The PDK used here is IHP SG13G2 with a modified .lib file: the timing, capacitance and power values were changed, while the .lef, .gds and wire RC files are unchanged. All results below are for the modified .lib, and differ from what the original PDK gives.

$ cat config.mk
export PLATFORM = ihp-sg13g2
export DESIGN_NAME = instr_fetch_unit_flat
export DESIGN_NICKNAME = d
export VERILOG_FILES = /design/src/rtl/instr_fetch_unit_if.sv /design/src/rtl/instr_fetch_unit.sv /design/src/flat_wrapper.sv
export SDC_FILE = /design/constraint.sdc
export NUM_CORES = 1
export LEC_CHECK = 0
export ABC_AREA = 1
export ABC_CLOCK_PERIOD_IN_PS = 3900
export BUFFER_PORTS_ARGS = -buffer_cell sg13g2_buf_2
export CAP_MARGIN = 30
export CORE_MARGIN = 20
export CORE_UTILIZATION = 40
export CTS_CLUSTER_SIZE = 7
export DETAILED_ROUTE_END_ITERATION = 7
export GPL_ROUTABILITY_DRIVEN = 1
export LIB_FILES = /design/modified/sg13g2_stdcell_typ_1p20V_25C.lib
export PLACE_DENSITY_LB_ADDON = 0.1
export SLEW_MARGIN = 5
export SYNTH_ARGS = -nofsm -noshare
export SYNTH_HDL_FRONTEND = slang
export SYNTH_SLANG_ARGS = --single-unit
$ cat constraint.sdc
create_clock -name clk -period 3.9 [get_ports clk]
set_input_delay 0.195 -clock clk [delete_from_list [all_inputs] [get_ports clk]]
set_output_delay 0.195 -clock clk [all_outputs]
set_load 0.005 [all_outputs]
$ cat src/rtl/instr_fetch_unit_if.sv
// Bundle of the fetch-stage buses: the instruction memory read port, the downstream
// redirect request and the valid/ready handshake towards field decode.
//   master : used by instr_fetch_unit (drives imem address/read and the decode outputs)
//   slave  : used by the environment (memory, decode, branch resolution)
interface instr_fetch_unit_if;
    logic [31:0] imemAddr;
    logic        imemRead;
    logic [31:0] imemData;
    logic        redirect;
    logic [31:0] redirectPc;
    logic        outValid;
    logic        outReady;
    logic [31:0] outInstr;
    logic [31:0] outPc;
    logic [31:0] outPcPlus4;

    modport master (
        output imemAddr, imemRead, outValid, outInstr, outPc, outPcPlus4,
        input  imemData, redirect, redirectPc, outReady
    );

    modport slave (
        input  imemAddr, imemRead, outValid, outInstr, outPc, outPcPlus4,
        output imemData, redirect, redirectPc, outReady
    );
endinterface

$ cat src/rtl/instr_fetch_unit.sv
// Instruction fetch stage: owns the PC, reads the instruction memory, buffers fetched words
// in a 2-entry queue and presents {instr, pc, pc+4} to decode over valid/ready.
// J-type jumps (opcode 2) are resolved here with no delay slot; other control-flow changes
// arrive as a downstream redirect, which flushes the queue.
// Ports:
//   clk   : system clock, rising edge
//   reset : synchronous, active-high
//   bus   : instr_fetch_unit_if.master (imem port, redirect, decode handshake)
module instr_fetch_unit #(
    parameter logic [31:0] RESET_PC = 32'd128
) (
    input logic                 clk,
    input logic                 reset,
    instr_fetch_unit_if.master  bus
);

    localparam logic [5:0] OpJ = 6'd2;

    logic [31:0] pc_q, pc_d;
    logic [31:0] instr_q [2];
    logic [31:0] epc_q [2];
    logic        rd_ptr_q, wr_ptr_q;
    logic [1:0]  count_q, count_d;

    logic        pop, push, space;
    logic [31:0] pc_plus4;

    always_comb begin
        pc_plus4     = pc_q + 32'd4;
        bus.imemAddr = pc_q;

        bus.outValid = (count_q != 2'd0) && !bus.redirect;
        pop          = bus.outValid && bus.outReady;
        space        = (count_q < 2'd2) || pop;
        // No fetch while reset is held, so the memory sees no read before the PC is valid.
        push         = !bus.redirect && space && !reset;
        bus.imemRead = push;

        if (count_q != 2'd0) begin
            bus.outInstr = instr_q[rd_ptr_q];
            bus.outPc    = epc_q[rd_ptr_q];
        end else begin
            bus.outInstr = 32'd0;
            bus.outPc    = 32'd0;
        end
        bus.outPcPlus4 = bus.outPc + 32'd4;

        pc_d = pc_q;
        if (push) begin
            if (bus.imemData[31:26] == OpJ) begin
                // Jump target stays in the 256 MB region of the delay-slot address.
                pc_d = {pc_plus4[31:28], bus.imemData[25:0], 2'b00};
            end else begin
                pc_d = pc_plus4;
            end
        end

        count_d = count_q;
        if (push && !pop) begin
            count_d = count_q + 2'd1;
        end else if (pop && !push) begin
            count_d = count_q - 2'd1;
        end
    end

    always_ff @(posedge clk) begin
        if (reset) begin
            pc_q     <= RESET_PC;
            count_q  <= 2'd0;
            rd_ptr_q <= 1'b0;
            wr_ptr_q <= 1'b0;
            for (int i = 0; i < 2; i++) begin
                instr_q[i] <= 32'd0;
                epc_q[i]   <= 32'd0;
            end
        end else if (bus.redirect) begin
            pc_q     <= {bus.redirectPc[31:2], 2'b00};
            count_q  <= 2'd0;
            rd_ptr_q <= 1'b0;
            wr_ptr_q <= 1'b0;
        end else begin
            pc_q    <= pc_d;
            count_q <= count_d;
            if (push) begin
                instr_q[wr_ptr_q] <= bus.imemData;
                epc_q[wr_ptr_q]   <= pc_q;
                wr_ptr_q          <= ~wr_ptr_q;
            end
            if (pop) begin
                rd_ptr_q <= ~rd_ptr_q;
            end
        end
    end

endmodule

$ cat src/flat_wrapper.sv
// flat-port wrapper written by rule: the top's interface ports become plain ports
module instr_fetch_unit_flat 
#(
    parameter logic [31:0] RESET_PC = 32'd128
)
  (clk, reset, bus_imemAddr, bus_imemRead, bus_outValid, bus_outInstr, bus_outPc, bus_outPcPlus4, bus_imemData, bus_redirect, bus_redirectPc, bus_outReady);
  instr_fetch_unit_if bus_i ();
  input logic clk;
  input logic reset;
  output wire logic [$bits(bus_i.imemAddr)-1:0] bus_imemAddr;
  output wire logic [$bits(bus_i.imemRead)-1:0] bus_imemRead;
  output wire logic [$bits(bus_i.outValid)-1:0] bus_outValid;
  output wire logic [$bits(bus_i.outInstr)-1:0] bus_outInstr;
  output wire logic [$bits(bus_i.outPc)-1:0] bus_outPc;
  output wire logic [$bits(bus_i.outPcPlus4)-1:0] bus_outPcPlus4;
  input wire logic [$bits(bus_i.imemData)-1:0] bus_imemData;
  input wire logic [$bits(bus_i.redirect)-1:0] bus_redirect;
  input wire logic [$bits(bus_i.redirectPc)-1:0] bus_redirectPc;
  input wire logic [$bits(bus_i.outReady)-1:0] bus_outReady;
  assign bus_imemAddr = bus_i.imemAddr;
  assign bus_imemRead = bus_i.imemRead;
  assign bus_outValid = bus_i.outValid;
  assign bus_outInstr = bus_i.outInstr;
  assign bus_outPc = bus_i.outPc;
  assign bus_outPcPlus4 = bus_i.outPcPlus4;
  assign bus_i.imemData = bus_imemData;
  assign bus_i.redirect = bus_redirect;
  assign bus_i.redirectPc = bus_redirectPc;
  assign bus_i.outReady = bus_outReady;
  instr_fetch_unit #(.RESET_PC(RESET_PC)) u_core (.clk(clk), .reset(reset), .bus(bus_i));
endmodule
$ cat ihp-sg13g2_excerpts/config.mk
# From ihp-sg13g2/config.mk (excerpt)
# A value set with ?= is a default, which the design's own settings replace.
export DONT_USE_CELLS += \
sg13g2_lgcp_1 \
sg13g2_sighold \
sg13g2_slgcp_1 \
sg13g2_dfrbp_2
export CORE_MARGIN ?= 17.5
export PLACE_DENSITY ?= 0.65
export MIN_ROUTING_LAYER    ?= Metal2
export MAX_ROUTING_LAYER    ?= Metal5
$ cat ihp-sg13g2_excerpts/tech.lef
# From ihp-sg13g2/lef/sg13g2_tech.lef (excerpt)
LAYER Metal2
  TYPE ROUTING ;
  DIRECTION VERTICAL ;
  PITCH 0.48 ;
  WIDTH 0.20 ;
END Metal2
LAYER Metal3
  TYPE ROUTING ;
  DIRECTION HORIZONTAL ;
  PITCH 0.42 ;
  WIDTH 0.20 ;
END Metal3
LAYER Metal4
  TYPE ROUTING ;
  DIRECTION VERTICAL ;
  PITCH 0.48 ;
  WIDTH 0.20 ;
END Metal4
LAYER Metal5
  TYPE ROUTING ;
  DIRECTION HORIZONTAL ;
  PITCH 0.42 ;
  WIDTH 0.20 ;
END Metal5
# From ihp-sg13g2/lef/sg13g2_stdcell.lef (excerpt)
SITE CoreSite
  CLASS CORE ;
  SIZE 0.48 BY 3.78 ;
END CoreSite
$ cat ihp-sg13g2_excerpts/setRC.tcl
# From ihp-sg13g2/setRC.tcl (excerpt)
# Resistance in kohm and capacitance in pF, per um of wire. Final timing uses extracted values instead.
set_layer_rc -layer Metal2 -resistance 2.53519E-03 -capacitance 1.69121E-04
set_layer_rc -layer Metal3 -resistance 1.54329E-03 -capacitance 1.82832E-04
set_layer_rc -layer Metal4 -resistance 6.31424E-04 -capacitance 1.66454E-04
set_layer_rc -layer Metal5 -resistance 6.84051E-04 -capacitance 8.57431E-05
set_wire_rc -signal -resistance 2.07259E-03 -capacitance 1.73072E-04
set_wire_rc -clock -resistance 2.48603E-03 -capacitance 1.44812E-04
$ cat ihp-sg13g2_excerpts/modified/cells.lib
/* Modified .lib (not the original IHP SG13G2 values) */
/* Excerpt of the modified library that the flow read. It holds, for a selection of cell families,
   the type with the most total area after synthesis of the first run. It also covers part of the
   worst setup path after layout of the first run. Delay tables are given for some arcs of that
   path, cut to the rows and columns near its slews and loads. Where several tables fit an arc's
   edges, the slowest sets its delay; tables that set no delay on this path are left out. Further
   tables are examples, with their first few index points only. Everything else is left out. */
/* /design/modified/sg13g2_stdcell_typ_1p20V_25C.lib (modified) */
library (sg13g2_stdcell_typ_1p20V_25C) {
  delay_model : table_lookup;
  capacitive_load_unit (1,pf);
  leakage_power_unit : "1pW";
  time_unit : "1ns";
  voltage_unit : "1V";
  input_threshold_pct_fall : 50;
  input_threshold_pct_rise : 50;
  nom_voltage : 1.2;
  output_threshold_pct_fall : 50;
  output_threshold_pct_rise : 50;
  slew_lower_threshold_pct_fall : 20;
  slew_lower_threshold_pct_rise : 20;
  slew_upper_threshold_pct_fall : 80;
  slew_upper_threshold_pct_rise : 80;
  power_lut_template (POWER_7x7ds1) {
    variable_1 : input_transition_time;
    variable_2 : total_output_net_capacitance;
  }
  lu_table_template (TIMING_DELAY_7x7ds1) {
    variable_1 : input_net_transition;
    variable_2 : total_output_net_capacitance;
  }
  power_lut_template (passive_POWER_7x1ds1) {
    variable_1 : input_transition_time;
  }
  cell (sg13g2_a21o_1) {
    area : 12.7008;
    cell_leakage_power : 96.5606;
    pin (X) {
      direction : "output";
      function : "((A1*A2)+B1)";
      timing () {
        related_pin : "A1";
        timing_sense : positive_unate;
        timing_type : combinational;
        cell_rise (TIMING_DELAY_7x7ds1) {
          index_1 ("0.0186, 0.0966");
          index_2 ("0.001, 0.0234, 0.039");
          values ( \
            "0.067038, 0.125712, 0.162243", \
            "0.0968137, 0.155591, 0.192104" \
          );
        }
      }
    }
    pin (A1) {
      direction : "input";
      capacitance : 0.00315239;
    }
    pin (A2) {
      direction : "input";
      capacitance : 0.00325651;
    }
    pin (B1) {
      direction : "input";
      capacitance : 0.00305269;
    }
  }
  cell (sg13g2_and2_1) {
    area : 9.072;
    cell_leakage_power : 66.0528;
    pin (X) {
      direction : "output";
      function : "(A*B)";
      timing () {
        related_pin : "A";
        timing_sense : positive_unate;
        timing_type : combinational;
        cell_rise (TIMING_DELAY_7x7ds1) {
          index_1 ("0.0186, 0.0966, 0.174");
          index_2 ("0.001, 0.0234");
          values ( \
            "0.0656345, 0.133731", \
            "0.0975023, 0.166563", \
            "0.118415, 0.188293" \
          );
        }
      }
    }
    pin (A) {
      direction : "input";
      capacitance : 0.00348331;
    }
    pin (B) {
      direction : "input";
      capacitance : 0.00347448;
    }
  }
  cell (sg13g2_buf_1) {
    area : 7.2576;
    cell_leakage_power : 81.6346;
    pin (X) {
      direction : "output";
      function : "A";
      timing () {
        related_pin : "A";
        timing_sense : positive_unate;
        timing_type : combinational;
        cell_rise (TIMING_DELAY_7x7ds1) {
          index_1 ("0.0966, 0.174");
          index_2 ("0.039, 0.0648");
          values ( \
            "0.109939, 0.150873", \
            "0.122176, 0.163179" \
          );
        }
      }
    }
    pin (A) {
      direction : "input";
      capacitance : 0.0028066;
    }
  }
  cell (sg13g2_buf_2) {
    area : 9.072;
    pin (X) {
      direction : "output";
      function : "A";
      timing () {
        related_pin : "A";
        timing_sense : positive_unate;
        timing_type : combinational;
        cell_fall (TIMING_DELAY_7x7ds1) {
          index_1 ("0.0186, 0.0966, 0.174");
          index_2 ("0.001, 0.0468");
          values ( \
            "0.0347972, 0.0698638", \
            "0.0554774, 0.0912849", \
            "0.0690737, 0.105967" \
          );
        }
      }
    }
    pin (A) {
      direction : "input";
      capacitance : 0.00324788;
    }
  }
  cell (sg13g2_dfrbpq_1) {
    area : 48.9888;
    cell_leakage_power : 377.782;
    pin (Q) {
      direction : "output";
      function : "IQ";
      timing () {
        related_pin : "CLK";
        timing_sense : non_unate;
        timing_type : rising_edge;
        cell_rise (TIMING_DELAY_7x7ds1) {
          index_1 ("0.0186, 0.0966");
          index_2 ("0.0234, 0.039, 0.0648");
          values ( \
            "0.232634, 0.278116, 0.353579", \
            "0.272687, 0.318291, 0.393378" \
          );
        }
      }
    }
    pin (CLK) {
      direction : "input";
      capacitance : 0.0025758;
      internal_power () {
        rise_power (passive_POWER_7x1ds1) {
          index_1 ("0.0186, 0.0966, 0.174");
          values ( \
            "0.0140294, 0.0135388, 0.0135724" \
          );
        }
      }
    }
    pin (D) {
      direction : "input";
      capacitance : 0.00132025;
    }
    pin (RESET_B) {
      direction : "input";
      capacitance : 0.00473059;
    }
    ff (IQ,IQN) {
      clear : "RESET_B'";
      clocked_on : "CLK";
      next_state : "D";
    }
  }
  cell (sg13g2_inv_1) {
    area : 5.4432;
    cell_leakage_power : 48.5125;
    pin (Y) {
      direction : "output";
      function : "!(A)";
    }
    pin (A) {
      direction : "input";
      capacitance : 0.00326889;
    }
  }
  cell (sg13g2_inv_4) {
    area : 10.8864;
    pin (Y) {
      direction : "output";
      function : "!(A)";
      timing () {
        related_pin : "A";
        timing_sense : negative_unate;
        timing_type : combinational;
        cell_fall (TIMING_DELAY_7x7ds1) {
          index_1 ("0.0186, 0.0966, 0.174");
          index_2 ("0.001, 0.0936, 0.156");
          values ( \
            "0.0138249, 0.0612972, 0.0909015", \
            "0.0271833, 0.100025, 0.132231", \
            "0.0339438, 0.128883, 0.166912" \
          );
        }
      }
    }
    pin (A) {
      direction : "input";
      capacitance : 0.0127921;
    }
  }
  cell (sg13g2_nand2_1) {
    area : 7.2576;
    cell_leakage_power : 44.6851;
    pin (Y) {
      direction : "output";
      function : "!(A*B)";
      timing () {
        related_pin : "A";
        timing_sense : negative_unate;
        timing_type : combinational;
        cell_fall (TIMING_DELAY_7x7ds1) {
          index_1 ("0.0186, 0.0966, 0.174, 0.3294");
          index_2 ("0.001, 0.0234");
          values ( \
            "0.0202, 0.0831751", \
            "0.0354639, 0.110951", \
            "0.0440677, 0.134803", \
            "0.0558338, 0.172294" \
          );
        }
      }
      internal_power () {
        related_pin : "B";
        rise_power (POWER_7x7ds1) {
          index_1 ("0.0186, 0.0966");
          index_2 ("0.001, 0.0234, 0.039");
          values ( \
            "0.00262787, 0.00282663, 0.00279338", \
            "0.00242235, 0.00264324, 0.00265024" \
          );
        }
      }
    }
    pin (A) {
      direction : "input";
      capacitance : 0.00305909;
    }
    pin (B) {
      direction : "input";
      capacitance : 0.00315681;
    }
  }
  cell (sg13g2_nor2_2) {
    area : 10.8864;
    cell_leakage_power : 87.9063;
    pin (Y) {
      direction : "output";
      function : "!(A+B)";
      timing () {
        related_pin : "B";
        timing_sense : negative_unate;
        timing_type : combinational;
        cell_rise (TIMING_DELAY_7x7ds1) {
          index_1 ("0.0966, 0.174, 0.3294");
          index_2 ("0.001, 0.0234");
          values ( \
            "0.0495215, 0.127912", \
            "0.0596602, 0.155148", \
            "0.0737207, 0.196797" \
          );
        }
      }
    }
    pin (A) {
      direction : "input";
      capacitance : 0.00684792;
    }
    pin (B) {
      direction : "input";
      capacitance : 0.0066131;
    }
  }
  cell (sg13g2_o21ai_1) {
    area : 9.072;
    cell_leakage_power : 94.98;
    pin (Y) {
      direction : "output";
      function : "!((A1+A2)*B1)";
      timing () {
        related_pin : "A1";
        timing_sense : negative_unate;
        timing_type : combinational;
        cell_rise (TIMING_DELAY_7x7ds1) {
          index_1 ("0.0186, 0.0966");
          index_2 ("0.001, 0.0234");
          values ( \
            "0.0441154, 0.147594", \
            "0.0629299, 0.168981" \
          );
        }
      }
      internal_power () {
        related_pin : "B1";
        rise_power (POWER_7x7ds1) {
          index_1 ("0.0186, 0.0966");
          index_2 ("0.001, 0.0234");
          values ( \
            "0.00186423, 0.00242956", \
            "0.00169541, 0.00216974" \
          );
        }
      }
    }
    pin (A1) {
      direction : "input";
      capacitance : 0.00350641;
    }
    pin (A2) {
      direction : "input";
      capacitance : 0.00347422;
    }
    pin (B1) {
      direction : "input";
      capacitance : 0.00333802;
    }
  }
  cell (sg13g2_or2_1) {
    area : 9.072;
    cell_leakage_power : 93.0649;
    pin (X) {
      direction : "output";
      function : "(A+B)";
      timing () {
        related_pin : "A";
        timing_sense : positive_unate;
        timing_type : combinational;
        cell_rise (TIMING_DELAY_7x7ds1) {
          index_1 ("0.0186, 0.0966");
          index_2 ("0.001, 0.0234");
          values ( \
            "0.0360747, 0.0782982", \
            "0.0598595, 0.102418" \
          );
        }
      }
    }
    pin (A) {
      direction : "input";
      capacitance : 0.00271563;
    }
    pin (B) {
      direction : "input";
      capacitance : 0.00252683;
    }
  }
  cell (sg13g2_tiehi) {
    area : 7.2576;
    cell_leakage_power : 36.5816;
    pin (L_HI) {
      direction : "output";
      function : "1";
    }
  }
  cell (sg13g2_xnor2_1) {
    area : 14.5152;
    cell_leakage_power : 91.5405;
    pin (Y) {
      direction : "output";
      function : "!(A^B)";
      timing () {
        related_pin : "B";
        timing_sense : positive_unate;
        timing_type : combinational;
        when : "A";
        cell_fall (TIMING_DELAY_7x7ds1) {
          index_1 ("0.0186, 0.0966, 0.174");
          index_2 ("0.001, 0.0234");
          values ( \
            "0.0417251, 0.0946502", \
            "0.0602956, 0.11462", \
            "0.0723538, 0.127349" \
          );
        }
      }
    }
    pin (A) {
      direction : "input";
      capacitance : 0.00792672;
    }
    pin (B) {
      direction : "input";
      capacitance : 0.00717452;
    }
  }
}
The following results are with the modified .lib, not the original.
Word-level counts from Yosys, hierarchy flattened
Memories as Yosys holds them, arrays and structs flattened. A register that Yosys moved wholly into a read port is not among the register bits.
Cells that the tools add are included.
{"block": "word_totals", "regBits": 36, "ram_bits": 128, "in_bits": 68, "output_inout_bits": 130, "word_cells": 55, "mem_count": 2}
{"block": "classes", "add_sub_neg": 4, "order_cmp": 1, "eq_ne": 1, "mux": 23, "bitwise": 2, "reduce_logical": 17}
{"memory": "u_core.epc_q", "depth": 2, "word_bits": 32, "read_ports": 1, "rd_ports_with_merged_regs": 1, "write_ports": 2, "line_no": "instr_fetch_unit.sv:21", "source": "logic [31:0] epc_q [2];"}
{"memory": "u_core.instr_q", "depth": 2, "word_bits": 32, "read_ports": 1, "rd_ports_with_merged_regs": 1, "write_ports": 2, "line_no": "instr_fetch_unit.sv:20", "source": "logic [31:0] instr_q [2];"}
{"op": "32-bit 2-to-1 mux", "n": 6}
{"op": "32-bit by 3-bit adder with 32-bit output, second input constant", "n": 2}
{"op": "32-bit OR reduction", "n": 2}
{"op": "28-bit 2-to-1 mux", "n": 1}
{"op": "1-bit 2-to-1 mux", "n": 14}
{"op": "6-bit by 2-bit equality test with 1-bit output, second input constant", "n": 1}
{"op": "1-bit logical AND", "n": 6}
{"op": "2-bit nonzero test", "n": 3}
{"op": "1-bit zero test", "n": 4}
{"op": "2-bit 2-to-1 mux", "n": 2}
{"op": "2-bit by 1-bit adder with 2-bit output, second input constant", "n": 1}
{"op": "2-bit less-than comparator, second input constant", "n": 1}
{"op": "1-bit inverter", "n": 2}
{"op": "2-bit OR reduction", "n": 1}
{"op": "2-bit by 1-bit subtractor with 2-bit output, second input constant", "n": 1}
{"op": "1-bit logical OR", "n": 1}

Longest topological paths before layout
Gate-level depths: netlist of the first run.
{"block": "depth", "depth_word": 12, "depth_mapped": 23, "depth_no_buf": 21}

Least setup slack after synthesis of the first run
Ideal clock, no wire load.
{"block": "synth_path", "kind": "reg2out", "from": "register with a tool-made name", "to": "output bus_outPcPlus4[30]", "arrival_time_ns": 1.901, "required_ns": 3.705, "setup_slack_ns": 1.804, "path_stages_with_launch": 22, "path_buffers": 2, "cell_sequence": "dfrbpq_1 > buf_4 > o21ai_1 > nand2_2 > inv_2 > nand2_2 > inv_1 > nand4_1 > buf_1 > nor2_2 > nand4_1 > nor2_2 > nand4_1 > nor2_2 > nand4_1 > nor2_2 > nand4_1 > nor2_2 > nand4_1 > nor2_2 > nand2_1 > xnor2_1"}
{"item": "end, declared", "line_no": "flat_wrapper.sv:15", "source": "output wire logic [$bits(bus_i.outPcPlus4)-1:0] bus_outPcPlus4;"}

Use of the excerpt's cells after synthesis of the first run
{"cell": "dfrbpq_1", "n": 165, "area_um2": 8083.2}
{"cell": "nand2_1", "n": 338, "area_um2": 2453.1}
{"cell": "o21ai_1", "n": 170, "area_um2": 1542.2}
{"cell": "inv_1", "n": 259, "area_um2": 1409.8}
{"cell": "buf_1", "n": 61, "area_um2": 442.7}
{"cell": "xnor2_1", "n": 23, "area_um2": 333.8}
{"cell": "nor2_2", "n": 12, "area_um2": 130.6}
{"cell": "a21o_1", "n": 9, "area_um2": 114.3}
{"cell": "and2_1", "n": 6, "area_um2": 54.4}
{"cell": "inv_4", "n": 3, "area_um2": 32.7}
{"cell": "or2_1", "n": 2, "area_um2": 18.1}
{"cell": "tiehi", "n": 1, "area_um2": 7.3}
{"cell": "other types (15)", "n": 224, "area_um2": 2153.7}
{"cell": "all cells", "n": 1273, "area_um2": 16775.9}

Slew, load and delay along the final worst setup path of the first run
With extracted wires. A load is pins plus wire; the timer also models wire resistance, so a delay can differ from the table's value at that load.
{"block": "layout_path_start", "kind": "reg2out", "launch_clk_at_ns": 0.2106}
{"cell": "dfrbpq_1", "arc": "CLK to Q", "edge_in_out": "rise to rise", "input_wire_delay_ns": 0.0000, "input_transition_ns": 0.0142, "output_load_pF": 0.0235, "cell_delay_ns": 0.2305, "t_out_ns": 0.4412}
{"cell": "buf_1", "arc": "A to X", "edge_in_out": "rise to rise", "input_wire_delay_ns": 0.0002, "input_transition_ns": 0.1064, "output_load_pF": 0.0460, "cell_delay_ns": 0.1223, "t_out_ns": 0.5637}
{"cell": "inv_4", "arc": "A to Y", "edge_in_out": "rise to fall", "input_wire_delay_ns": 0.0005, "input_transition_ns": 0.1097, "output_load_pF": 0.0361, "cell_delay_ns": 0.0572, "t_out_ns": 0.6214}
{"cell": "nand2_1", "arc": "A to Y", "edge_in_out": "fall to rise", "input_wire_delay_ns": 0.0003, "input_transition_ns": 0.0416, "output_load_pF": 0.0052, "cell_delay_ns": 0.0283, "t_out_ns": 0.6500}
{"cell": "nand3_1", "arc": "B to Y", "edge_in_out": "rise to fall", "input_wire_delay_ns": 0.0000, "input_transition_ns": 0.0239, "output_load_pF": 0.0040, "cell_delay_ns": 0.0490, "t_out_ns": 0.6990}
{"cell": "inv_1", "arc": "A to Y", "edge_in_out": "fall to rise", "input_wire_delay_ns": 0.0000, "input_transition_ns": 0.0440, "output_load_pF": 0.0210, "cell_delay_ns": 0.0772, "t_out_ns": 0.7763}
{"cell": "nand4_1", "arc": "D to Y", "edge_in_out": "rise to fall", "input_wire_delay_ns": 0.0002, "input_transition_ns": 0.0807, "output_load_pF": 0.0287, "cell_delay_ns": 0.2181, "t_out_ns": 0.9946}
{"cell": "nor2_2", "arc": "B to Y", "edge_in_out": "fall to rise", "input_wire_delay_ns": 0.0005, "input_transition_ns": 0.2245, "output_load_pF": 0.0156, "cell_delay_ns": 0.1322, "t_out_ns": 1.1272}
{"cell": "nand4_1", "arc": "A to Y", "edge_in_out": "rise to fall", "input_wire_delay_ns": 0.0001, "input_transition_ns": 0.1094, "output_load_pF": 0.0176, "cell_delay_ns": 0.1512, "t_out_ns": 1.2785}
{"cell": "nor2_2", "arc": "B to Y", "edge_in_out": "fall to rise", "input_wire_delay_ns": 0.0002, "input_transition_ns": 0.1504, "output_load_pF": 0.0167, "cell_delay_ns": 0.1198, "t_out_ns": 1.3986}
{"cell": "nand4_1", "arc": "A to Y", "edge_in_out": "rise to fall", "input_wire_delay_ns": 0.0001, "input_transition_ns": 0.1006, "output_load_pF": 0.0198, "cell_delay_ns": 0.1611, "t_out_ns": 1.5598}
{"cell": "nor2_2", "arc": "B to Y", "edge_in_out": "fall to rise", "input_wire_delay_ns": 0.0006, "input_transition_ns": 0.1648, "output_load_pF": 0.0165, "cell_delay_ns": 0.1229, "t_out_ns": 1.6833}
{"cell": "nand4_1", "arc": "A to Y", "edge_in_out": "rise to fall", "input_wire_delay_ns": 0.0002, "input_transition_ns": 0.1024, "output_load_pF": 0.0163, "cell_delay_ns": 0.1422, "t_out_ns": 1.8257}
{"cell": "nor2_2", "arc": "B to Y", "edge_in_out": "fall to rise", "input_wire_delay_ns": 0.0001, "input_transition_ns": 0.1410, "output_load_pF": 0.0154, "cell_delay_ns": 0.1119, "t_out_ns": 1.9377}
{"cell": "nand4_1", "arc": "A to Y", "edge_in_out": "rise to fall", "input_wire_delay_ns": 0.0001, "input_transition_ns": 0.0934, "output_load_pF": 0.0205, "cell_delay_ns": 0.1630, "t_out_ns": 2.1008}
{"cell": "nor2_2", "arc": "B to Y", "edge_in_out": "fall to rise", "input_wire_delay_ns": 0.0007, "input_transition_ns": 0.1692, "output_load_pF": 0.0165, "cell_delay_ns": 0.1242, "t_out_ns": 2.2257}
{"cell": "nand4_1", "arc": "A to Y", "edge_in_out": "rise to fall", "input_wire_delay_ns": 0.0002, "input_transition_ns": 0.1034, "output_load_pF": 0.0220, "cell_delay_ns": 0.1741, "t_out_ns": 2.4000}
{"cell": "nor2_2", "arc": "B to Y", "edge_in_out": "fall to rise", "input_wire_delay_ns": 0.0004, "input_transition_ns": 0.1799, "output_load_pF": 0.0176, "cell_delay_ns": 0.1315, "t_out_ns": 2.5319}
{"cell": "nand2_1", "arc": "A to Y", "edge_in_out": "rise to fall", "input_wire_delay_ns": 0.0000, "input_transition_ns": 0.1099, "output_load_pF": 0.0077, "cell_delay_ns": 0.0602, "t_out_ns": 2.5921}
{"cell": "xnor2_1", "arc": "B to Y", "edge_in_out": "fall to fall", "input_wire_delay_ns": 0.0000, "input_transition_ns": 0.0455, "output_load_pF": 0.0036, "cell_delay_ns": 0.0542, "t_out_ns": 2.6464}
{"cell": "buf_2", "arc": "A to X", "edge_in_out": "fall to fall", "input_wire_delay_ns": 0.0000, "input_transition_ns": 0.0269, "output_load_pF": 0.0078, "cell_delay_ns": 0.0422, "t_out_ns": 2.6886}
{"block": "layout_path_end", "arrival_time_ns": 2.6887, "required_ns": 3.7050, "setup_slack_ns": 1.0163}

The following results are with the modified .lib, not the original.
==> summary.md, run 1 <==
| Metric | Value |
|---|---|
| Cell taking the most area after synthesis | `dfrbpq_1` |
| Detail Route Metal3 WL | `approximately 19 mm` |
| Slew HR | `85.4%` |
| Synthesized flop and latch total | `between 150 and 200` |
| Cell Area, Synth | `16800 um^2` |
| Top delay family on crit path | `simple AND/OR/NAND/NOR gates` |
| Die area | `59900 um^2` |
| First-pass GRT wire length | `62.9 mm` |
| Critical path data arrival time | `~2700 ps` |
| Synth area leaders | `dfrbpq_1 (48%), nand2_1 (15%), o21ai_1 (9.2%), inv_1 (8.4%), nand3_1 (6.7%)` |
| Die Wd | `~240 um` |
| Final wirelength | `41.8 mm` |
| Slowest-stage cell, CP | `dfrbpq_1` |
| Gr usage total | `9.26%` |
| Vias in the first global route | `around 9k` |
| CP Launch Type | `register` |
| DR iter-0 viols | `537` |
| CTS tree | `built` |
| Largest net degree at the start of global routing | `17` |
| Placed insts | `around 1.7k` |
| Maximum root-to-sink buffer count | `3` |
| Reg-to-reg startpoint | `u_core.bus.imemAddr[4]` |
| Crit end category | `output pin` |
| Crit-path cells | `buf_1 -> inv_4 -> nand2_1 -> nand3_1 -> inv_1 -> nand4_1 -> nor2_2 -> nand4_1 -> nor2_2 -> nand4_1 -> nor2_2 -> nand4_1 -> nor2_2 -> nand4_1 -> nor2_2 -> nand4_1 -> nor2_2 -> nand2_1 -> xnor2_1 -> buf_2` |
| Syn_area_per_cell | `13.2 um^2` |
| Post-DR vias/cell | `5.14` |
| Slew @ Worst Pin | `365 ps` |
| Share of layout cells above drive strength 1 | `about 16%` |
| Tap cells | `0` |
| Io pins | `198` |
| Final Wtd Congestion | `0.538` |
| Number of inserted diodes | `0` |
| Pleak | `about 0.85 uW` |
| Syn-to-layout area delta | `27.3%` |
| Slowest stage delay, CP | `between 200 and 250 ps` |
| CTS Buf Count | `49` |
| Routed len/inst | `24.5 um` |
| Hold_buf cts | `0` |
| Reg2reg end | `u_core.bus.imemAddr[30]` |
| Status | `complete, but fails checks` |
| Crit-path max FO | `8` |
| Clk Latency, worst-skew pair | `210 ps` |
| # Max-Cap Violations | `0` |
| Yosys top cell area share | `48.2%` |
| WL Metal4 | `1.15 mm` |
| Yosys warnings | `1` |
| CP Buf/Inv Count | `4` |
| RSZ-0062 raised after global routing | `no` |
| Setup violations, final | `0` |
| Internal reg-to-reg setup slack | `1590 ps` |
| First-pass DRT Iterations | `4` |
| Fin cells | `1704` |
| Post-cts gate resize count | `0` |
| # clock sinks | `165` |
| PwrDens | `258 nW/um^2` |
| Worst hold path class | `in -> reg` |
| Nets | `1769` |
| Wl on Metal2 | `between 20 and 25 mm` |
| Crit share post-route | `73.9%` |
| CP Capture Point | `bus_outPcPlus4[30]` |
| Fillers | `2488` |
| Detailed placement HPWL | `about 34 mm` |
| Failing checks | `max-fanout violations` |
| Synth Instances | `around 1.3k` |
| Fin. Hold Viols | `0` |
| Initial Util | `41.0%` |
| Clk Tree Root Cell | `buf_8` |
| Register area share after synthesis | `between 40% and 50%` |
| Cell variety after synth | `27` |
| Postcts setup bufs | `0` |
| Worst vdd ir | `~0.011 V` |
| Clock skew | `4.83 ps` |
| IO buf count | `about 200` |
| DRC viols | `0` |
| Die H | `~240 um` |
| Routed vias | `8753` |
| Worst Path Required | `roughly 3700 ps` |
| Pins over their fanout limit | `1` |
| Core area | `41000 um^2` |
| Setup_tns | `0 ps` |
| DRT antenna net count | `0` |
| Minimum clock period | `2880 ps` |
| Initial antenna violation count | `0` |
| Peak Freq | `roughly 0.35 GHz` |
| Fin. max-slew vios | `0` |
| H-tree Lvls | `5` |
| Crit. path cell count | `20` |
| Clk pin slew, worst setup/hold paths | `roughly 20 ps` |
| Critical path class | `reg -> out` |
| Gr ovfl total | `0` |
| Reg2Reg Depth | `20` |
| Rows | `53` |
area by class of cell:
cell class / count / area, um^2 / share of cell area [%]
clock buffers: 54 / 1540 / 7.21
inverters: 269 / 1490 / 6.99
multi-input cells: 771 / 6660 / 31.2
flip-flops and latches: 165 / 8080 / 37.8
tie cells: 165 / 1200 / 5.61
repair buffers: 280 / 2390 / 11.2
registers in the layout, summed over array words and instances (netlist names), named ones only:
name	count
u_core.epc_q	64
u_core.instr_q	64
u_core.bus.imemAddr	32
u_core.count_q	2
u_core.rd_ptr_q	1
u_core.wr_ptr_q	1
layout by cell type, fill, tap and decap left out, drive strengths merged:
master    n
nand2b   30
nand4    31
nand3b    3
a221oi    2
xor2      3
dfrbpq  165
nor4      1
nor2     16
xnor2    23
nand2   341
nor2b    10
inv     269
or2       3
buf     334
nand3   123
o21ai   170
a21o      9
tiehi   165
and2      6
Yosys cell counts (all sizes together):
cell type    number
nand3           123
nand2b           30
and2              6
o21ai           170
or2               3
buf              66
nand2           341
nand4            31
nor2             16
dlygate4sd1       1
xor2              3
a221oi            2
xnor2            23
tiehi             1
nand3b            3
inv             269
a21o              9
nor4              1
nor2b            10
dfrbpq          165
how the worst min path moves through the flow:
stage	from	endpoint	slack, ps	cells after the start
2_1_floorplan	u_core.epc_q[1][26]	u_core.epc_q[1][26]	250	2
3_3_place_gp	u_core.epc_q[1][25]	u_core.epc_q[1][25]	270	2
3_5_place_dp	u_core.epc_q[1][26]	u_core.epc_q[1][26]	270	2
4_1_cts	bus_imemData[28]	u_core.instr_q[0][28]	80	3
5_1_grt	bus_imemData[30]	u_core.instr_q[1][30]	90	3
6_report	bus_imemData[28]	u_core.instr_q[0][28]	100	3
cell families after synthesis:
kind of cell	share of synthesized area, %
AOI/OAI and AO/OA	10.0
xor gates and xnor gates	2.25
buffers and inverters	12.1
DFF	48.2
other	0.0433
and+or+nand+nor	27.4
power by group:
| group | total, uW | switching (uW) | internal, uW |
|---|---|---|---|
| clock network | 2090 | 615 | 1470 |
| logic | 350 | 208 | 141 |
| registers | 3070 | 37.4 | 3030 |
| total | 5510 | 861 | 4650 |
tightest hold or removal path: stages:
cell	delay (ps)
buf_2	40
nand2_1	20
o21ai_1	20
metrics by stage:
stage | utilization [%] | hold slack (ps) | power (uW) | instance area, um^2 | setup slack [ps]
2_1_floorplan | - | 253 | 3280 | 18000 | 1800
3_3_place_gp | 48.4 | 270 | 3430 | 19800 | 1180
3_5_place_dp | 48.4 | 273 | 3440 | 19800 | 1150
4_1_cts | 52.1 | 79.7 | 5530 | 21400 | 911
5_1_grt | 52.1 | 86.0 | 5650 | 21400 | 642
6_report | 52.1 | 102 | 5510 | 21400 | 1020
metal layers:
metal	part of all wire, %	up-vias	global-route usage (%)
Metal2	52	3822	22.7
Metal4	2.7	0	0.0220
Metal1	-	4757	-
Metal3	45	174	15.1
Metal5	0	-	0
No activity file was read; power rests on OpenSTA's default activity.
==> inputs of run 2 (changes only) <==
ABC_CLOCK_PERIOD_IN_PS = 2870   (was 3900)
clock period = 2.87 ns   (was 3.9 ns; I/O delays follow)
The following results are with the modified .lib, not the original.
==> run 2 against run 1 <==
Effect of this change: the flow still finishes with violations (max-fanout violations); highest routed layer is now Metal5; critical path type unchanged; sequential cell count unchanged; cell area up 0.37%; first-iteration DRC count is 23% lower; routed wire length up 0.66%; clock skew fell by 0.57 ps; non-clock buffer count is 9 higher; total power rose by 36%; worst setup slack got worse by 650 ps; sequential share of layout area decreased by 0.14 points.
==> summary.md, run 2 (same netlist as run 1, synthesis figures left out) <==
| Metric | Value |
|---|---|
| Status | `complete, but fails checks` |
| Failing checks | `max-fanout violations` |
| Tap cells | `0 (unchanged)` |
| Worst Path Required | `2730 ps (-970 ps)` |
| Crit share post-route | `between 80% and 90%` |
| Rows | `53 (unchanged)` |
| Reg area | `8080 um^2 (unchanged)` |
| Hold_buf cts | `0 (unchanged)` |
| Gr usage total | `9.28% (+0.021 points)` |
| Peak Freq | `0.399 GHz` |
| Fillers | `2529 (+1.6%)` |
| CTS tree | `built` |
| Number of inserted diodes | `0 (unchanged)` |
| Crit-path cells | `inv_2 -> nand2b_1 -> nand2_1 -> inv_2 -> nand2_2 -> inv_1 -> nand4_1 -> buf_4 -> nor2_2 -> nand4_1 -> nor2_2 -> nand4_1 -> nor2_2 -> nand4_1 -> nor2_2 -> nand4_1 -> buf_2 -> nor2_2 -> nand4_1 -> buf_2 -> nor2_2 -> nand2_1 -> xnor2_1 -> buf_2` |
| Minimum clock period | `2510 ps` |
| Critical path class | `reg -> out` |
| First-pass DRT Iterations | `4 (unchanged)` |
| Sequential Power Share | `55.8% (about the same)` |
| Detail Route Metal3 WL | `19.1 mm (+1.2%)` |
| Gate power share | `6.4% (about the same)` |
| Final wirelength | `42.0 mm (+0.66%)` |
| Io pins | `198 (unchanged)` |
| Routed len/inst | `24.5 um (+0.13%)` |
| Pins over their fanout limit | `1 (unchanged)` |
| Die H | `245 um (unchanged)` |
| Die Wd | `245 um (unchanged)` |
| Pleak | `0.841 uW (-0.76%)` |
| Net switching power | `1160 uW (+35%)` |
| DRT antenna net count | `0 (unchanged)` |
| Share of layout cells above drive strength 1 | `16.1% (+0.21 points)` |
| Wl on Metal2 | `21.9 mm (+0.92%)` |
| Clk pin slew, worst setup/hold paths | `10 ps (about the same)` |
| Nets | `1778 (+0.51%)` |
| WL Metal4 | `983 um (-14%)` |
| Core Util, Final | `52.3% (+0.19 points)` |
| Core area | `41000 um^2 (unchanged)` |
| Switching share of power | `15.6% (-0.066 points)` |
| DR iter-0 viols | `415 (-23%)` |
| Worst vdd ir | `0.0244 V (+130%)` |
| Detailed placement HPWL | `34.1 mm (-0.17%)` |
| Fin. Hold Viols | `0 (unchanged)` |
| Maximum root-to-sink buffer count | `3 (unchanged)` |
| CP Launch Type | `register` |
| Slowest-stage cell, CP | `dfrbpq_1` |
| Die area | `59900 um^2 (unchanged)` |
| Largest net degree at the start of global routing | `17 (unchanged)` |
| Setup_tns | `0 ps (unchanged)` |
| Most frequent cells in the layout | `nand2_1 (338), inv_1 (259), buf_2 (199)` |
| Routed vias | `8789 (+0.41%)` |
| Highest metal used | `Metal5` |
| Most common cell after layout, fill and taps aside | `nand2_1` |
| Fin. max-slew vios | `0 (unchanged)` |
| Fin cells | `1713 (+0.53%)` |
| Multi-input gate area | `6660 um^2 (unchanged)` |
| Final Wtd Congestion | `0.543 (+0.84%)` |
| Slowest stage delay, CP | `180 ps (-50 ps)` |
| Syn-to-layout area delta | `27.8%` |
| Worst hold path class | `in -> reg` |
| Setup violations, final | `0 (unchanged)` |
| IO buf count | `195 (unchanged)` |
| Clock skew | `4.25 ps (-0.573 ps)` |
| Clock Power Share | `37.8% (about the same)` |
| Slew @ Worst Pin | `339 ps (-26.0 ps)` |
| DRC viols | `0 (unchanged)` |
| Clk Latency, worst-skew pair | `210 ps (about the same)` |
| Placed insts | `1650 (unchanged)` |
| Slew HR | `86.5% (+1.0 points)` |
| Critical path data arrival time | `2360 ps (-330 ps)` |
| # Max-Cap Violations | `0 (unchanged)` |
| Int Pwr | `6320 uW (+36%)` |
| PwrDens | `349 nW/um^2 (+35%)` |
| Crit-path max FO | `7 (-1)` |
| CTS Buf Count | `49 (unchanged)` |
| Initial Util | `41.0% (unchanged)` |
| # clock sinks | `165 (unchanged)` |
| Vias in the first global route | `9119 (+1.4%)` |
| Initial antenna violation count | `0 (unchanged)` |
| Post-DR vias/cell | `5.13 (-0.12%)` |
| Clk Tree Root Cell | `buf_8` |
| Gr ovfl total | `0 (unchanged)` |
| Post-cts gate resize count | `0 (unchanged)` |
| H-tree Lvls | `5 (unchanged)` |
| Crit end category | `output pin` |
| First-pass GRT wire length | `63.1 mm (+0.33%)` |
[run 2: cell types whose count changed in the layout (fill, tap and decap cells not counted)]
cell   previous run  this run
buf_2           195       199
buf_1            90        94
buf_4             0         1
[run 2: critical path, delay by kind of cell, from the launching register on]
family                    cells  cell delay, ps
buffers and inverters         7             350
and+or+nand+nor              16            1600
DFF                           1             180
xor gates and xnor gates      1              50
[run 2: area by class of cell]
type / instances / share of cell area [%]
clock buffer: 54 / 7.18
inverter: 269 / 6.96
multi-input combinational: 771 / 31.1
sequential: 165 / 37.7
tie: 165 / 5.58
timing repair buffer: 289 / 11.5
[run 2: per-layer routing]
| layer | track usage, % | vias up |
|---|---|---|
| Metal2 | 22.4 | 3895 |
| Metal4 | 0 | 2 |
| Metal3 | 15.4 | 126 |
| Metal1 | - | 4766 |
| Metal5 | 0 | - |
[run 2: timing repair]
action	4_1_cts	5_1_grt
endpoints found under the setup margin	3	4
pin swaps	1	2
setup buffers	2	7
[run 2: path summary, 6_finish.rpt]
path                                              from                       to  slack, ps  cells after the start
worst max-delay path                 u_core.count_q[0]       bus_outPcPlus4[30]        360                     24
worst min-delay path                  bus_imemData[29]    u_core.instr_q[0][29]         50                      3
worst max register to register  u_core.bus.imemAddr[4]  u_core.bus.imemAddr[29]        530                     20
worst min register to register    u_core.instr_q[1][8]     u_core.instr_q[1][8]        280                      2
[run 2: power groups by stage]
stage	combinational, uW	sequential [uW]	clock (uW)
after floorplan	278	4170	0
after global placement	475	4190	0
after detailed placement	477	4190	0
after CTS	480	4180	2860
after global routing	535	4180	2950
final	477	4180	2830
[run 2: metrics by stage]
stage	cell area (um^2)	power [uW]	hold slack [ps]	setup slack (ps)
after floorplan	18000	4450	220	825
after global placement	19800	4670	267	239
after detailed placement	19800	4670	269	182
after CTS	21400	7510	35.5	47.3
after global routing	21400	7670	37.0	-7.98
final	21400	7480	54.9	362
==> inputs of run 3 (changes only) <==
REMOVE_ABC_BUFFERS = 1   (was not set)
The following results are with the modified .lib, not the original.
==> run 3 against run 2 <==
Effect of this change: the run still ends with max-fanout violations unresolved; cell area barely moved; total power fell by 0.20%; global-route usage fell by 0.096 points; die area did not move; register-to-register slack got worse by 110 ps; combinational power fell by 0.8%; clock skew barely moved; via count fell by 1.8%; utilization barely moved; worst setup slack got worse by 40 ps; first-iteration DRC count fell by 2.2%; clock-buffer cell count did not move.
==> summary.md, run 3 (same netlist as run 1, synthesis figures left out) <==
| Metric | Value |
|---|---|
| Fin. Hold Viols | `0 (unchanged)` |
| First-pass DRT Iterations | `5 (+1)` |
| Vias in the first global route | `9001 (-1.3%)` |
| Critical path class | `reg -> out` |
| Status | `complete, but fails checks` |
| Setup violations, final | `0 (unchanged)` |
| Post-route design area | `21400 um^2 (about the same)` |
| Initial antenna violation count | `0 (unchanged)` |
| Placed insts | `1651 (+0.061%)` |
| Slew @ Worst Pin | `388 ps (+48.3 ps)` |
| Die H | `245 um (unchanged)` |
| Int Pwr | `6320 uW (about the same)` |
| First-pass GRT wire length | `62.7 mm (-0.58%)` |
| Worst hold path class | `in -> reg` |
| Final wirelength | `41.4 mm (-1.6%)` |
| Minimum clock period | `2550 ps (+40.0 ps)` |
| Die area | `59900 um^2 (unchanged)` |
| Largest net degree at the start of global routing | `17 (unchanged)` |
| Worst vdd ir | `0.0130 V (-47%)` |
| Fillers | `2505 (-0.95%)` |
| DRC viols | `0 (unchanged)` |
| Clock Power Share | `37.8% (about the same)` |
| Fin. max-slew vios | `0 (unchanged)` |
| Worst Path Required | `2730 ps (about the same)` |
| Failing checks | `max-fanout violations` |
| Clk pin slew, worst setup/hold paths | `10 ps (about the same)` |
| Crit-path max FO | `8 (+1)` |
| CTS tree | `built` |
| CP Launch Type | `register` |
| Detailed placement HPWL | `33.1 mm (-3.0%)` |
| Share of layout cells above drive strength 1 | `16.2% (+0.13 points)` |
| Gate power share | `6.3% (about the same)` |
| Initial Util | `41.0% (unchanged)` |
| Most common cell after layout, fill and taps aside | `nand2_1` |
| Die Wd | `245 um (unchanged)` |
| Sequential Power Share | `55.9% (about the same)` |
| Dpl cell area | `19800 um^2 (about the same)` |
| # clock sinks | `165 (unchanged)` |
| Net switching power | `1150 uW (-1.2%)` |
| H-tree Lvls | `5 (unchanged)` |
| Clk Tree Root Cell | `buf_8` |
| Core area | `41000 um^2 (unchanged)` |
| Critical path data arrival time | `2400 ps (+40 ps)` |
| Fin cells | `1712 (-0.058%)` |
| Slew HR | `84.5% (-1.9 points)` |
| Crit end category | `output pin` |
| CTS Buf Count | `49 (unchanged)` |
| IO buf count | `195 (unchanged)` |
| Number of inserted diodes | `0 (unchanged)` |
| PwrDens | `348 nW/um^2 (-0.19%)` |
| Clk Latency, worst-skew pair | `210 ps (about the same)` |
| Pleak | `0.842 uW (about the same)` |
| Syn-to-layout area delta | `27.8% (about the same)` |
| RSZ-0062 raised after global routing | `no` |
| Crit share post-route | `88.8% (+1.4 points)` |
| Routed len/inst | `24.2 um (-1.5%)` |
| DRT antenna net count | `0 (unchanged)` |
| Rows | `53 (unchanged)` |
| Gr usage total | `9.19% (-0.096 points)` |
| Peak Freq | `0.393 GHz (-1.6%)` |
| Most frequent cells in the layout | `nand2_1 (338), inv_1 (259), buf_2 (199)` |
| Tap cells | `0 (unchanged)` |
| Pins over their fanout limit | `1 (unchanged)` |
| Maximum root-to-sink buffer count | `3 (unchanged)` |
| Hold_buf cts | `0 (unchanged)` |
| Io pins | `198 (unchanged)` |
| Nets | `1777 (-0.056%)` |
| Routed vias | `8631 (-1.8%)` |
| Post-DR vias/cell | `5.04 (-1.7%)` |
| # Max-Cap Violations | `0 (unchanged)` |
| Gr ovfl total | `0 (unchanged)` |
| Final Wtd Congestion | `0.528 (-2.7%)` |
| DR iter-0 viols | `406 (-2.2%)` |
| Clock skew | `3.96 ps (-0.293 ps)` |
| Switching share of power | `15.4% (-0.16 points)` |
==> run 3: cell types whose count changed in the layout (fill, tap and decap cells not counted) <==
cell	delta
buf_1	-1
dfrbpq_1	-1
dfrbpq_2	+1
nor2b_1	-1
nor2b_2	+1
==> run 3: final timing paths <==
check	start	to	slack, ps	cells after the start
max	u_core.count_q[0]	bus_outPcPlus4[30]	320	24
min	bus_imemData[30]	u_core.instr_q[1][30]	50	3
max reg2reg	u_core.bus.imemAddr[4]	u_core.bus.imemAddr[29]	420	20
min reg2reg	u_core.instr_q[0][18]	u_core.instr_q[0][18]	280	2
==> run 3: area by class of cell <==
cell class	instances	area, um^2	share of cell area [%]
repair buffers	288	2460	11.5
inverters	269	1490	6.96
flip-flops and latches	165	8080	37.7
multi-input cells	771	6670	31.1
tie cells	165	1200	5.59
clock buffers	54	1540	7.18
==> run 3: metal layers <==
metal | routed length, um | track usage (%)
Metal3 | 19300 | 15.5
Metal2 | 21300 | 21.8
Metal5 | 0 | 0
Metal4 | 785 | 0
==> run 3: critical path, stage by stage (launching register included) <==
cell and delay, ps:
dfrbpq_1 180, inv_2 40, nand2b_1 100, buf_1 120, nand3_1 80, inv_1 50, nand4_1 70, buf_1 90
nor2_2 90, nand4_1 150, nor2_2 110, nand4_1 70, buf_2 60, nor2_2 80, nand4_1 80, buf_4 60
nor2_2 70, nand4_1 160, nor2_2 120, nand4_1 90, buf_2 60, nor2_2 80, nand2_1 60, xnor2_1 60
buf_2 40
==> run 3: repair_timing <==
| item | 4_1_cts | 5_1_grt |
|---|---|---|
| pin swaps | 0 | 2 |
| setup buffers | 1 | 6 |
| setup endpoints to repair | 3 | 6 |
| gates resized for setup | 0 | 2 |
==> run 3: power groups by stage <==
| stage | logic [uW] | clock network (uW) | registers, uW |
|---|---|---|---|
| after global placement | 474 | 0 | 4190 |
| after global routing | 532 | 2970 | 4180 |
| after detailed placement | 475 | 0 | 4190 |
| after CTS | 477 | 2860 | 4180 |
| final | 473 | 2820 | 4170 |
| after floorplan | 256 | 0 | 4180 |
==> run 3: stage by stage <==
step           worst slack (ps)  hold slack [ps]  power, uW  utilization (%)  setup TNS (ps)
6_report                    322             49.8       7470             52.3               0
5_1_grt                    24.7             26.2       7680             52.3               0
4_1_cts                    38.3             25.2       7510             52.2               0
3_5_place_dp                138              268       4670             48.4               0
3_3_place_gp                199              266       4670             48.4               0
2_1_floorplan              -229              220       4430                -            -845
